--- src/rtl/pc_sequencer.sv ---
// Program-counter sequencer: boots P_C, issues imem fetches over a req/ack
// handshake, and steers P_C loads for sequential advance, stalls and redirects.
module pc_sequencer #(
    parameter int               WIDTH     = 16,
    parameter int               STEP      = 4,
    parameter logic [WIDTH-1:0] RESET_VEC = '0,
    parameter logic [WIDTH-1:0] EXC_VEC   = WIDTH'('h80)
) (
    input  logic             clk,
    input  logic             rst,
    input  logic [WIDTH-1:0] pc_q,
    output logic             pc_en,
    output logic [WIDTH-1:0] pc_next,
    output logic             imem_req,
    output logic [WIDTH-1:0] imem_addr,
    input  logic             imem_ack,
    output logic             fetch_valid,
    input  logic             stall,
    input  logic             br_taken,
    input  logic [WIDTH-1:0] br_target,
    input  logic             jmp,
    input  logic [WIDTH-1:0] jmp_target,
    input  logic             exc,
    output logic             busy,
    output logic [1:0]       dbg_state
);

    typedef enum logic [1:0] {
        S_BOOT = 2'd0,
        S_REQ  = 2'd1,
        S_HOLD = 2'd2
    } state_t;

    // Handshake: imem_req stays high until the cycle imem_ack=1; that cycle
    // completes the fetch, and a new request may start on the next cycle.

    state_t           r_state;
    state_t           w_state_nxt;
    logic             r_pend_v;
    logic             r_pend_exc;
    logic [WIDTH-1:0] r_pend_addr;
    logic             w_pend_v_nxt;
    logic             w_pend_exc_nxt;
    logic [WIDTH-1:0] w_pend_addr_nxt;

    logic             w_redir;
    logic [WIDTH-1:0] w_tgt;
    logic [WIDTH-1:0] w_seq;
    logic             w_stale;
    logic             w_take_new;
    logic             w_buf_wr;

    assign w_redir    = exc | jmp | br_taken;
    assign w_tgt      = exc ? EXC_VEC : (jmp ? jmp_target : br_target);
    assign w_seq      = pc_q + WIDTH'(STEP);
    assign w_stale    = r_pend_v | w_redir;
    // A buffered exception is only displaced by another exception.
    assign w_take_new = w_redir & ~(r_pend_v & r_pend_exc & ~exc);
    assign w_buf_wr   = (r_state == S_REQ) & ~imem_ack & w_redir & (~r_pend_exc | exc);

    assign imem_addr  = pc_q;
    assign dbg_state  = r_state;

    always_ff @(posedge clk or posedge rst) begin
        if (rst) begin
            r_state     <= S_BOOT;
            r_pend_v    <= 1'b0;
            r_pend_exc  <= 1'b0;
            r_pend_addr <= '0;
        end else begin
            r_state     <= w_state_nxt;
            r_pend_v    <= w_pend_v_nxt;
            r_pend_exc  <= w_pend_exc_nxt;
            r_pend_addr <= w_pend_addr_nxt;
        end
    end

    always_comb begin
        w_state_nxt     = r_state;
        w_pend_v_nxt    = r_pend_v;
        w_pend_exc_nxt  = r_pend_exc;
        w_pend_addr_nxt = r_pend_addr;
        case (r_state)
            S_BOOT: w_state_nxt = S_REQ;
            S_REQ: begin
                if (!imem_ack) begin
                    if (w_buf_wr) begin
                        w_pend_v_nxt    = 1'b1;
                        w_pend_exc_nxt  = exc;
                        w_pend_addr_nxt = w_tgt;
                    end
                end else if (w_stale) begin
                    w_pend_v_nxt    = 1'b0;
                    w_pend_exc_nxt  = 1'b0;
                    w_pend_addr_nxt = '0;
                end else if (stall) begin
                    w_state_nxt = S_HOLD;
                end
            end
            S_HOLD: begin
                if (w_redir || !stall) w_state_nxt = S_REQ;
            end
            default: w_state_nxt = S_BOOT;
        endcase
    end

    // Outputs are Mealy; rst forces the quiescent values immediately.
    always_comb begin
        pc_en       = 1'b0;
        pc_next     = RESET_VEC;
        imem_req    = 1'b0;
        fetch_valid = 1'b0;
        busy        = 1'b0;
        if (!rst) begin
            case (r_state)
                S_BOOT: pc_en = 1'b1;
                S_REQ: begin
                    imem_req = 1'b1;
                    busy     = 1'b1;
                    if (imem_ack) begin
                        if (w_stale) begin
                            pc_en   = 1'b1;
                            pc_next = w_take_new ? w_tgt : r_pend_addr;
                        end else begin
                            fetch_valid = 1'b1;
                            if (!stall) begin
                                pc_en   = 1'b1;
                                pc_next = w_seq;
                            end
                        end
                    end
                end
                S_HOLD: begin
                    if (w_redir) begin
                        pc_en   = 1'b1;
                        pc_next = w_tgt;
                    end else if (!stall) begin
                        pc_en   = 1'b1;
                        pc_next = w_seq;
                    end
                end
                default: ;
            endcase
        end
    end

endmodule
--- config.mk ---
export PLATFORM = ihp-sg13g2
export DESIGN_NAME = pc_sequencer
export DESIGN_NICKNAME = d
export VERILOG_FILES = /design/src/rtl/pc_sequencer.sv
export SDC_FILE = /design/constraint.sdc
export NUM_CORES = 1
export LEC_CHECK = 0
export ABC_AREA = 1
export BUFFER_PORTS_ARGS = -buffer_cell sg13g2_buf_2
export CAP_MARGIN = 20
export CORE_MARGIN = 22
export CORE_UTILIZATION = 30
export DETAILED_ROUTE_END_ITERATION = 8
export PLACE_DENSITY = 0.58
export SLEW_MARGIN = 10
export SYNTH_ARGS = -nofsm -noshare
export SYNTH_HDL_FRONTEND = slang
export SYNTH_SLANG_ARGS = --single-unit
--- constraint.sdc ---
create_clock -name clk -period 2.35 [get_ports clk]
set_input_delay 0.1175 -clock clk [delete_from_list [all_inputs] [get_ports clk]]
set_output_delay 0.1175 -clock clk [all_outputs]
set_load 0.01 [all_outputs]
==> summary.md, run 1 <==
| Metric | Value |
|---|---|
| Status | complete, no violations |
| Post-synthesis sequential area ratio | between 30% and 40% |
| CTS tree | built |
| WP data arrival | 1.78 ns |
| Initial core utilization | between 30% and 40% |
| Post-Syn Instances | ~300 |
| Tap cell instance count | 0 |
| Worst hold path endpoint | r_pend_exc |
| Synthesis-stage register bit count | 20 |
| Max Buffers Root-to-Sink | 2 |
| Final non-filler cell total | around 380 |
| DPL Wire Length | 8.43 mm |
| Cell chain of the critical path | inv_1 > nor2_1 > inv_1 > nor2_1 > inv_1 > nor2_1 > nor2_1 > inv_2 > buf_1 > a22oi_1 > a21o_1 > a21oi_1 > buf_2 |
| Final period util | between 80% and 90% |
| Worst path required time | between 2 and 2.5 ns |
| Clk root buf | buf_4 |
| GR Util All Layers | between 6 and 7% |
| Overall power | 0.00122 W |
| Worst Path Max Fanout | 7 |
| Final #Nets | about 440 |
| Post-synth top flop | dfrbpq_1 |
| Chip height | ~150 µm |
| Syn avg cell area | approximately 11 µm² |
| Most numerous cell in the Yosys netlist | inv_1 |
| Fin crit period | roughly 1.9 ns |
| Fmax | around 530 MHz |
| Max Slew Vio Count | 0 |
| Die footprint | between 20000 and 25000 µm² |
| Final setup fails | 0 |
| Worst-margin pin slew | 0.285 ns |
| Max-fanout violation count | 0 |
| Cts bufs inserted | 5 |
| Num ports | a little over 90 |
| DRT Wirelength | between 9 and 10 mm |
| Routed Antenna Nets | 0 |
| Slowest CP cell | dfrbpq_1 |
| R2R depth | 9 |
| Commonest cells post-synth | inv_1, o21ai_1, a21oi_1, nand2_1, nor2_1 |
| Clock transition at the registers of the reported paths | approximately 0.040 ns |
| Worst Setup End Kind | output pin |
| Post-synth top area share | a little under a third |
| Setup bufs post-CTS | 0 |
| Reg2reg start | dbg_state[0] |
| CTS H-tree lvls | 2 |
| Sink Count | 20 |
| Placed insts | ~380 |
| DIE WIDTH | approximately 150 µm |
| Cell mode on critical path | nor2_1 |
| Hold Path Depth | 4 |
| # DRC | 0 |
| Maximum VDD drop | 2.05 mV |
| Final core utilization | between 30% and 40% |
| Yosys warnings | 1 |
| DRT Pass-1 Iters | 4 |
| Reg2Reg Setup Slack | 0.96 ns |
| Routed wire per std cell | 25.5 µm |
| Hold Buf Count CTS | 0 |
| GP Congestion | approximately 0.56 |
| Area of the core | about 11000 µm² |
| Unrepaired setup endpoints after global routing | false |
| Clk_skew | 0.00370 ns |
| Cell taking the most area after synthesis | dfrbpq_1 |
| CP Class | reg -> out |
| DR vias | approximately 2100 |
| Initial detailed-routing violation count | ~120 |
| PwrDens | 303 nW/µm² |
| Leak pwr | a little over 400 nW |
| RR Endpoint | r_pend_addr[1] |
| Top post-synthesis cells by area | dfrbpq_1, o21ai_1, a21oi_1 |
| Syn Std Cell Area | approximately 3200 µm² |
| Startpoint class of the critical path | flip-flop |
| Clock Latency Late Sink | roughly 0.19 ns |
| Hold Path Class | in -> reg |
| Setup TNS | 0 ns |
| GRT overflow | 0 |
| Port Buf Inserts | 92 |
| CTS resizes | 0 |
| Mapped Nets | around 350 |
| MaxCap Viol Count | 0 |
| Rows | 27 |
| Layout area overhead | 25.4% |
| Share of cells above drive strength 1 | roughly 28% |
| First-pass GRT wire length | roughly 15 mm |
| Number of antenna repair diodes | 0 |
| Max-slew headroom | between 80% and 90% |
| Hold_sp | imem_ack |
| Final hold viol count | 0 |
| Antenna violations before repair | 0 |
| Worst path max stage delay | 0.20 ns |
| Distinct cell type count after synthesis | 22 |
| Largest net degree at the start of global routing | 9 |
| Vias per std cell | approximately 5.6 |
| Vias in the first global route | 2261 |
[state kept, by name, indices dropped and copies added (netlist names)]
signal / cells
dbg_state: 2
r_pend_v: 1
r_pend_exc: 1
r_pend_addr: 16
[final cells by class]
| cell class | count | area, µm² |
|---|---|---|
| fill | 729 | 6490 |
| inverter | 51 | 281 |
| multi-input combinational | 200 | 1780 |
| timing repair buffer | 106 | 936 |
| sequential | 20 | 980 |
| clock buffer | 5 | 72.6 |
[layout by cell type, fill, tap and decap left out]
| master | instances |
|---|---|
| buf_2 | 92 |
| inv_1 | 49 |
| o21ai_1 | 37 |
| a21oi_1 | 36 |
| nand2_1 | 34 |
| nor2_1 | 33 |
| dfrbpq_1 | 20 |
| nand3_1 | 16 |
| buf_1 | 14 |
| nand2b_1 | 13 |
| a22oi_1 | 9 |
| nor3_1 | 7 |
| buf_4 | 5 |
| nor3_2 | 4 |
| nand2_2 | 2 |
| inv_2 | 2 |
| nand3b_1 | 2 |
| a221oi_1 | 2 |
| nor2_2 | 1 |
| nor2b_1 | 1 |
| xor2_1 | 1 |
| xnor2_1 | 1 |
| a21o_1 | 1 |
[power by group]
group          internal [W]  switching [W]
logic              0.000153       0.000270
clock network     0.0000783      0.0000808
registers          0.000606      0.0000368
total              0.000837       0.000388
[kinds of logic after synthesis]
| family | share of synthesized area (%) |
|---|---|
| AO/OA/AOI/OAI | 24.8 |
| buffers and inverters | 14.6 |
| flip-flops | 30.4 |
| XOR/XNOR | 0.899 |
| AND/OR/NAND/NOR | 29.3 |
[metrics by stage]
step | setup slack, ns | hold slack [ns] | instance area (µm²)
2_1_floorplan | 1.04 | 0.217 | 3230
3_3_place_gp | 0.668 | 0.281 | 3970
3_5_place_dp | 0.658 | 0.284 | 3970
4_1_cts | 0.454 | 0.174 | 4050
5_1_grt | 0.248 | 0.195 | 4050
6_report | 0.455 | 0.181 | 4050
[worst max-delay path by stage]
stage	from	end	slack, ns	cells past startpoint
2_1_floorplan	dbg_state[0]	pc_next[13]	1.04	11
3_3_place_gp	pc_q[2]	pc_next[15]	0.67	12
3_5_place_dp	pc_q[2]	pc_next[15]	0.66	12
4_1_cts	dbg_state[0]	pc_next[2]	0.45	13
5_1_grt	dbg_state[0]	pc_next[2]	0.25	13
6_report	dbg_state[0]	pc_next[2]	0.46	13
[layer usage]
metal	vias up	GRT usage, %	wire, µm
Metal2	975	13.6	4810
Metal5	-	0	0
Metal1	1137	-	-
Metal3	28	10.8	4780
Metal4	0	0.0214	134
[critical path: cells and delay by family, from the launching register on]
family	cells	cell delay, ns
DFF	1	0.20
AOI/OAI and AO/OA	3	0.28
buffers and inverters	6	0.61
and+or+nand+nor	4	0.49
Note: power is estimated with default switching activity, not from simulation.
==> run 2: changes to the inputs <==
Settings changed: ABC_AREA 1 to 0, PLACE_DENSITY 0.58 to 0.56.
Clock period 2.35 ns to 1.8 ns, I/O delays scaled along.
==> summary.md, run 2 <==
| Metric | Value |
|---|---|
| DRT Wirelength | 11.1 mm |
| Post-synth top flop | dfrbpq_1 |
| Flop pwr share | a little under three fifths |
| Syn Std Cell Area | 3620 µm² |
| Worst Path Max Fanout | 7 |
| Setup ws final | 0.185 ns |
| Routed wire per std cell | 30.2 µm |
| Final #Nets | around 420 |
| Clock transition at the registers of the reported paths | about 0.04 ns |
| Max Slew Vio Count | 0 |
| Port Buf Inserts | 92 |
| Initial core utilization | a little under a third |
| Hold Buf Count CTS | 0 |
| DPL Wire Length | around 9.3 mm |
| Fin crit period | approximately 1.6 ns |
| Synthesis-stage register bit count | 20 |
| Rows | 28 |
| Antenna violations before repair | 0 |
| Unrepaired setup endpoints after global routing | false |
| Yosys warnings | 1 |
| Worst-margin pin slew | between 0.3 and 0.4 ns |
| Setup TNS | 0 ns |
| Initial detailed-routing violation count | approximately 140 |
| GR Util All Layers | under 10% |
| Post-DP Area | ~4300 µm² |
| Top post-synthesis cells by area | dfrbpq_1, a22oi_1, a21oi_1 |
| MaxCap Viol Count | 0 |
| Routed Antenna Nets | 0 |
| CTS tree | built |
| GP Congestion | around 0.56 |
| Vias in the first global route | 2392 |
| Post-Syn Instances | 280 |
| Leak pwr | ~460 nW |
| Distinct cell type count after synthesis | 35 |
| Cell taking the most area after synthesis | dfrbpq_1 |
| Worst path required time | around 1.7 ns |
| Clock Latency Late Sink | 0.20 ns |
| Largest net degree at the start of global routing | 9 |
| Number of antenna repair diodes | 0 |
| Power Internal | between 0.0008 and 0.0009 W |
| Area of the core | between 10000 and 15000 µm² |
| Clk_skew | between 0.006 and 0.007 ns |
| PwrDens | 257 nW/µm² |
| Clock power share | 18.9% |
| Reg2reg start | r_pend_v |
| Mapped Nets | around 340 |
| GRT overflow | 0 |
| Die footprint | around 24000 µm² |
| CP Class | reg -> out |
| Most common cell after layout, fill and taps aside | buf_2 |
| DR vias | around 2300 |
| Sink Count | 20 |
| Max-fanout violation count | 0 |
| Final setup fails | 0 |
| WP data arrival | roughly 1.5 ns |
| Most frequent cells in the layout | buf_2, nand2_1, a21oi_1 |
| Final non-filler cell total | around 370 |
| First-pass GRT wire length | 16.4 mm |
| RR Endpoint | r_pend_addr[7] |
| Reg2Reg Setup Slack | about 0.47 ns |
| Post-synth top area share | 27.1% |
| Status | complete, no violations |
| Final period util | roughly nine tenths |
| Worst Setup End Kind | output pin |
| Placed insts | approximately 360 |
| Share of cells above drive strength 1 | slightly above 30% |
| # DRC | 0 |
| R2R depth | 6 |
| Sw Share | roughly 25% |
| Startpoint class of the critical path | flip-flop |
| DRT Pass-1 Iters | 4 |
| Max-slew headroom | 87.0% |
| Comb pwr share | between 20% and 30% |
| Layout area overhead | 20.7% |
| Post-synthesis sequential area ratio | between 20% and 30% |
| Design area | 4370 µm² |
| Max Buffers Root-to-Sink | 2 |
| Syn avg cell area | between 10 and 15 µm² |
| DIE WIDTH | around 150 µm |
| Commonest cells post-synth | nand2_1, a21oi_1, a22oi_1, buf_1, dfrbpq_1 |
| CTS H-tree lvls | 2 |
| Tap cell instance count | 0 |
| Worst setup startpoint | dbg_state[0] |
| Largest register FFs | 16 |
| Psw | approximately 0.00028 W |
| Cts bufs inserted | 5 |
| Most numerous cell in the Yosys netlist | nand2_1 |
| Clk root buf | buf_4 |
| Reg with most FFs | r_pend_addr |
| Hold Path Class | in -> reg |
| Maximum VDD drop | around 2.5 mV |
| Dpl ws | approximately 0.33 ns |
| Final hold viol count | 0 |
| Fmax | a little over 600 MHz |
| Critical path destination | pc_next[0] |
| Vias per std cell | ~6.3 |
| Num ports | between 90 and 100 |
| Fillcell total | 793 |
| Chip height | around 150 µm |
run 2: worst min path at each step:
stage / endpoint / from / slack [ns] / cells past startpoint
2_1_floorplan: dbg_state[1] / stall / 0.21 / 2
3_3_place_gp: r_pend_addr[10] / r_pend_addr[10] / 0.28 / 2
3_5_place_dp: r_pend_addr[14] / r_pend_addr[14] / 0.28 / 2
4_1_cts: r_pend_addr[4] / jmp_target[4] / 0.19 / 5
5_1_grt: r_pend_addr[3] / jmp_target[3] / 0.20 / 5
6_report: r_pend_addr[4] / jmp_target[4] / 0.20 / 5
run 2: power groups by stage:
stage	logic (W)	registers [W]	clock network, W
2_1_floorplan	0.000163	0.000645	0
3_3_place_gp	0.000265	0.000648	0
3_5_place_dp	0.000268	0.000648	0
4_1_cts	0.000269	0.000641	0.000214
5_1_grt	0.000296	0.000643	0.000228
6_report	0.000270	0.000641	0.000213
run 2: critical path, stage by stage (launching register included):
cell and delay [ns]:
dfrbpq_1 0.21, buf_1 0.14, nor2b_2 0.17, and2_1 0.21, a21oi_1 0.23, or3_1 0.19
a21oi_1 0.08, buf_2 0.11
run 2: final cells by class:
class                      count  area [µm²]  share of cell area, %
multi-input combinational    212        2230                   51.0
timing repair buffer         115        1010                   23.2
sequential                    20         980                   22.4
inverter                      14        76.2                   1.74
clock buffer                   5        72.6                   1.66
run 2: what timing repair did:
| action | in CTS | in global routing |
|---|---|---|
| endpoints found under the setup margin | 0 | 8 |
| resized for setup | 0 | 1 |
| setup buffers | 0 | 3 |
run 2: cells by family (layout without fill, tap and decap cells):
logic type      Yosys count  after routing  share of synthesized area (%)
compound gates           83             83                           24.4
xor+xnor                 12             12                           4.81
buf+inv                  48            134                           11.4
flops                    20             20                           27.1
mux                       6              6                           3.01
simple gates            111            111                           29.2
run 2: through the flow:
| step | power (W) | hold slack, ns | util, % |
|---|---|---|---|
| finish | 0.00112 | 0.196 | 37.7 |
| global route | 0.00117 | 0.204 | 37.7 |
| CTS | 0.00112 | 0.190 | 37.4 |
| detailed placement | 0.000916 | 0.279 | 36.8 |
| global placement | 0.000914 | 0.278 | 36.8 |
| floorplan | 0.000808 | 0.210 | - |
run 2: routing by layer:
metal / vias to the layer above / track usage [%] / routed length [µm] / part of all wire [%]
Metal1: 1168 / - / - / -
Metal2: 1051 / 15.1 / 5690 / 51
Metal3: 72 / 10.1 / 4960 / 45
Metal4: 0 / 0.136 / 415 / 3.8
Metal5: - / 0 / 0 / 0
==> run 3: changes to the inputs <==
Settings changed: CORE_ASPECT_RATIO set to 1.5.
==> summary.md, run 3 (same netlist as run 2, synthesis figures left out) <==
| Metric | Value |
|---|---|
| Status | complete, no violations |
| Worst path required time | 1.71 ns |
| Worst Setup End Kind | output pin |
| Clk_skew | approximately 0.0045 ns |
| Reg2reg start | r_pend_v |
| Fillcell total | a little over 800 |
| Cts bufs inserted | 5 |
| WP data arrival | about 1.4 ns |
| Reg with most FFs | r_pend_addr |
| Chip height | around 180 µm |
| DRT Pass-1 Iters | 4 |
| PwrDens | roughly 260 nW/µm² |
| Startpoint class of the critical path | flip-flop |
| MaxCap Viol Count | 0 |
| Max-slew headroom | between 80 and 90% |
| Unrepaired setup endpoints after global routing | false |
| Tap cell instance count | 0 |
| Clock Latency Late Sink | ~0.19 ns |
| Final hold viol count | 0 |
| Rows | 35 |
| Reg2Reg Setup Slack | 0.49 ns |
| Number of antenna repair diodes | 0 |
| RR Endpoint | r_pend_addr[1] |
| Post-DP Area | 4270 µm² |
| R2R depth | 6 |
| Design area | 4340 µm² |
| Vias per std cell | just over 6 |
| Initial core utilization | a little under a third |
| Leak pwr | around 480 nW |
| Max-fanout violation count | 0 |
| Final #Nets | roughly 420 |
| DIE WIDTH | 134 µm |
| WHS | about 0.10 ns |
| Worst hold path endpoint | r_pend_exc |
| Setup bufs post-CTS | 0 |
| DPL Wire Length | around 9.5 mm |
| CTS tree | built |
| Most common cell after layout, fill and taps aside | buf_2 |
| Worst Path Max Fanout | 6 |
| Area of the core | roughly 12000 µm² |
| Setup TNS | 0 ns |
| Layout area overhead | 19.9% |
| GR Util All Layers | roughly 6.3% |
| Hold Path Depth | 2 |
| Largest net degree at the start of global routing | 9 |
| Final setup fails | 0 |
| Die footprint | between 20000 and 25000 µm² |
| Max Buffers Root-to-Sink | 2 |
| GP Congestion | about 0.54 |
| Antenna violations before repair | 0 |
| Initial detailed-routing violation count | 120 |
| Max Slew Vio Count | 0 |
| Share of cells above drive strength 1 | 29.9% |
| Final period util | a little over four fifths |
| CTS H-tree lvls | 2 |
| Hold_sp | imem_ack |
| Port Buf Inserts | 92 |
| GRT overflow | 0 |
| DR vias | between 2000 and 2500 |
| DRT Wirelength | between 10 and 15 mm |
| Vias in the first global route | between 2000 and 2500 |
| Fin crit period | 1.53 ns |
| Maximum VDD drop | 2.38 mV |
| Setup ws final | between 0.2 and 0.3 ns |
| Hold Path Class | in -> reg |
| CTS resizes | 0 |
| Clk root buf | buf_4 |
| Dpl ws | approximately 0.36 ns |
| Hold Buf Count CTS | 0 |
| Fmax | 655 MHz |
| Routed wire per std cell | 30.8 µm |
| # DRC | 0 |
| Most frequent cells in the layout | buf_2, nand2_1, a21oi_1 |
| Sink Count | 20 |
| Placed insts | approximately 360 |
| Routed Antenna Nets | 0 |
| Clock transition at the registers of the reported paths | roughly 0.040 ns |
| CP Class | reg -> out |
| First-pass GRT wire length | 16.1 mm |
| Num ports | between 90 and 100 |
| Final non-filler cell total | about 360 |
| Worst-margin pin slew | about 0.35 ns |
| Worst setup startpoint | r_pend_v |
| Largest register FFs | 16 |
## run 3: cell types whose count changed in the layout (fill, tap and decap cells not counted), sizes merged
| cell | delta |
|---|---|
| buf | -2 |
## run 3: area by class of cell
| cell class | count | area [µm²] | area share (%) |
|---|---|---|---|
| multi-input combinational | 212 | 2230 | 51.3 |
| timing repair buffer | 113 | 987 | 22.7 |
| sequential | 20 | 980 | 22.6 |
| inverter | 14 | 76.2 | 1.76 |
| clock buffer | 5 | 72.6 | 1.67 |
## run 3: routing by layer
metal	GRT usage (%)	wire [µm]	vias up
Metal1	-	-	1164
Metal2	18.1	6630	1030
Metal3	8.09	4110	56
Metal4	0.181	484	0
Metal5	0	0	-
## run 3: worst max-delay path by stage
stage | cells past startpoint | to
after floorplan | 6 | pc_next[1]
after global placement | 8 | pc_next[13]
after detailed placement | 8 | pc_next[13]
after CTS | 7 | pc_next[13]
after global routing | 6 | pc_next[13]
final | 7 | pc_next[13]
## run 3: through the flow
stage               util (%)  power (W)
floorplan                  -   0.000808
global placement        36.1   0.000914
detailed placement      36.1   0.000916
CTS                     36.8    0.00112
global route            36.8    0.00116
finish                  36.8    0.00111
## run 3: report_power, final
part / total, W / internal (W) / switching [W]
clock network: 0.000200 / 0.000102 / 0.0000975
logic: 0.000267 / 0.000114 / 0.000152
registers: 0.000641 / 0.000630 / 0.0000115
total: 0.00111 / 0.000846 / 0.000261
## run 3: worst max-delay path, cell delays in order (launching register included)
cell      delay (ns)
dfrbpq_1        0.23
nand2_1         0.12
a21oi_2         0.14
o21ai_1         0.28
buf_1           0.19
a22oi_1         0.08
a21oi_1         0.11
buf_2           0.11
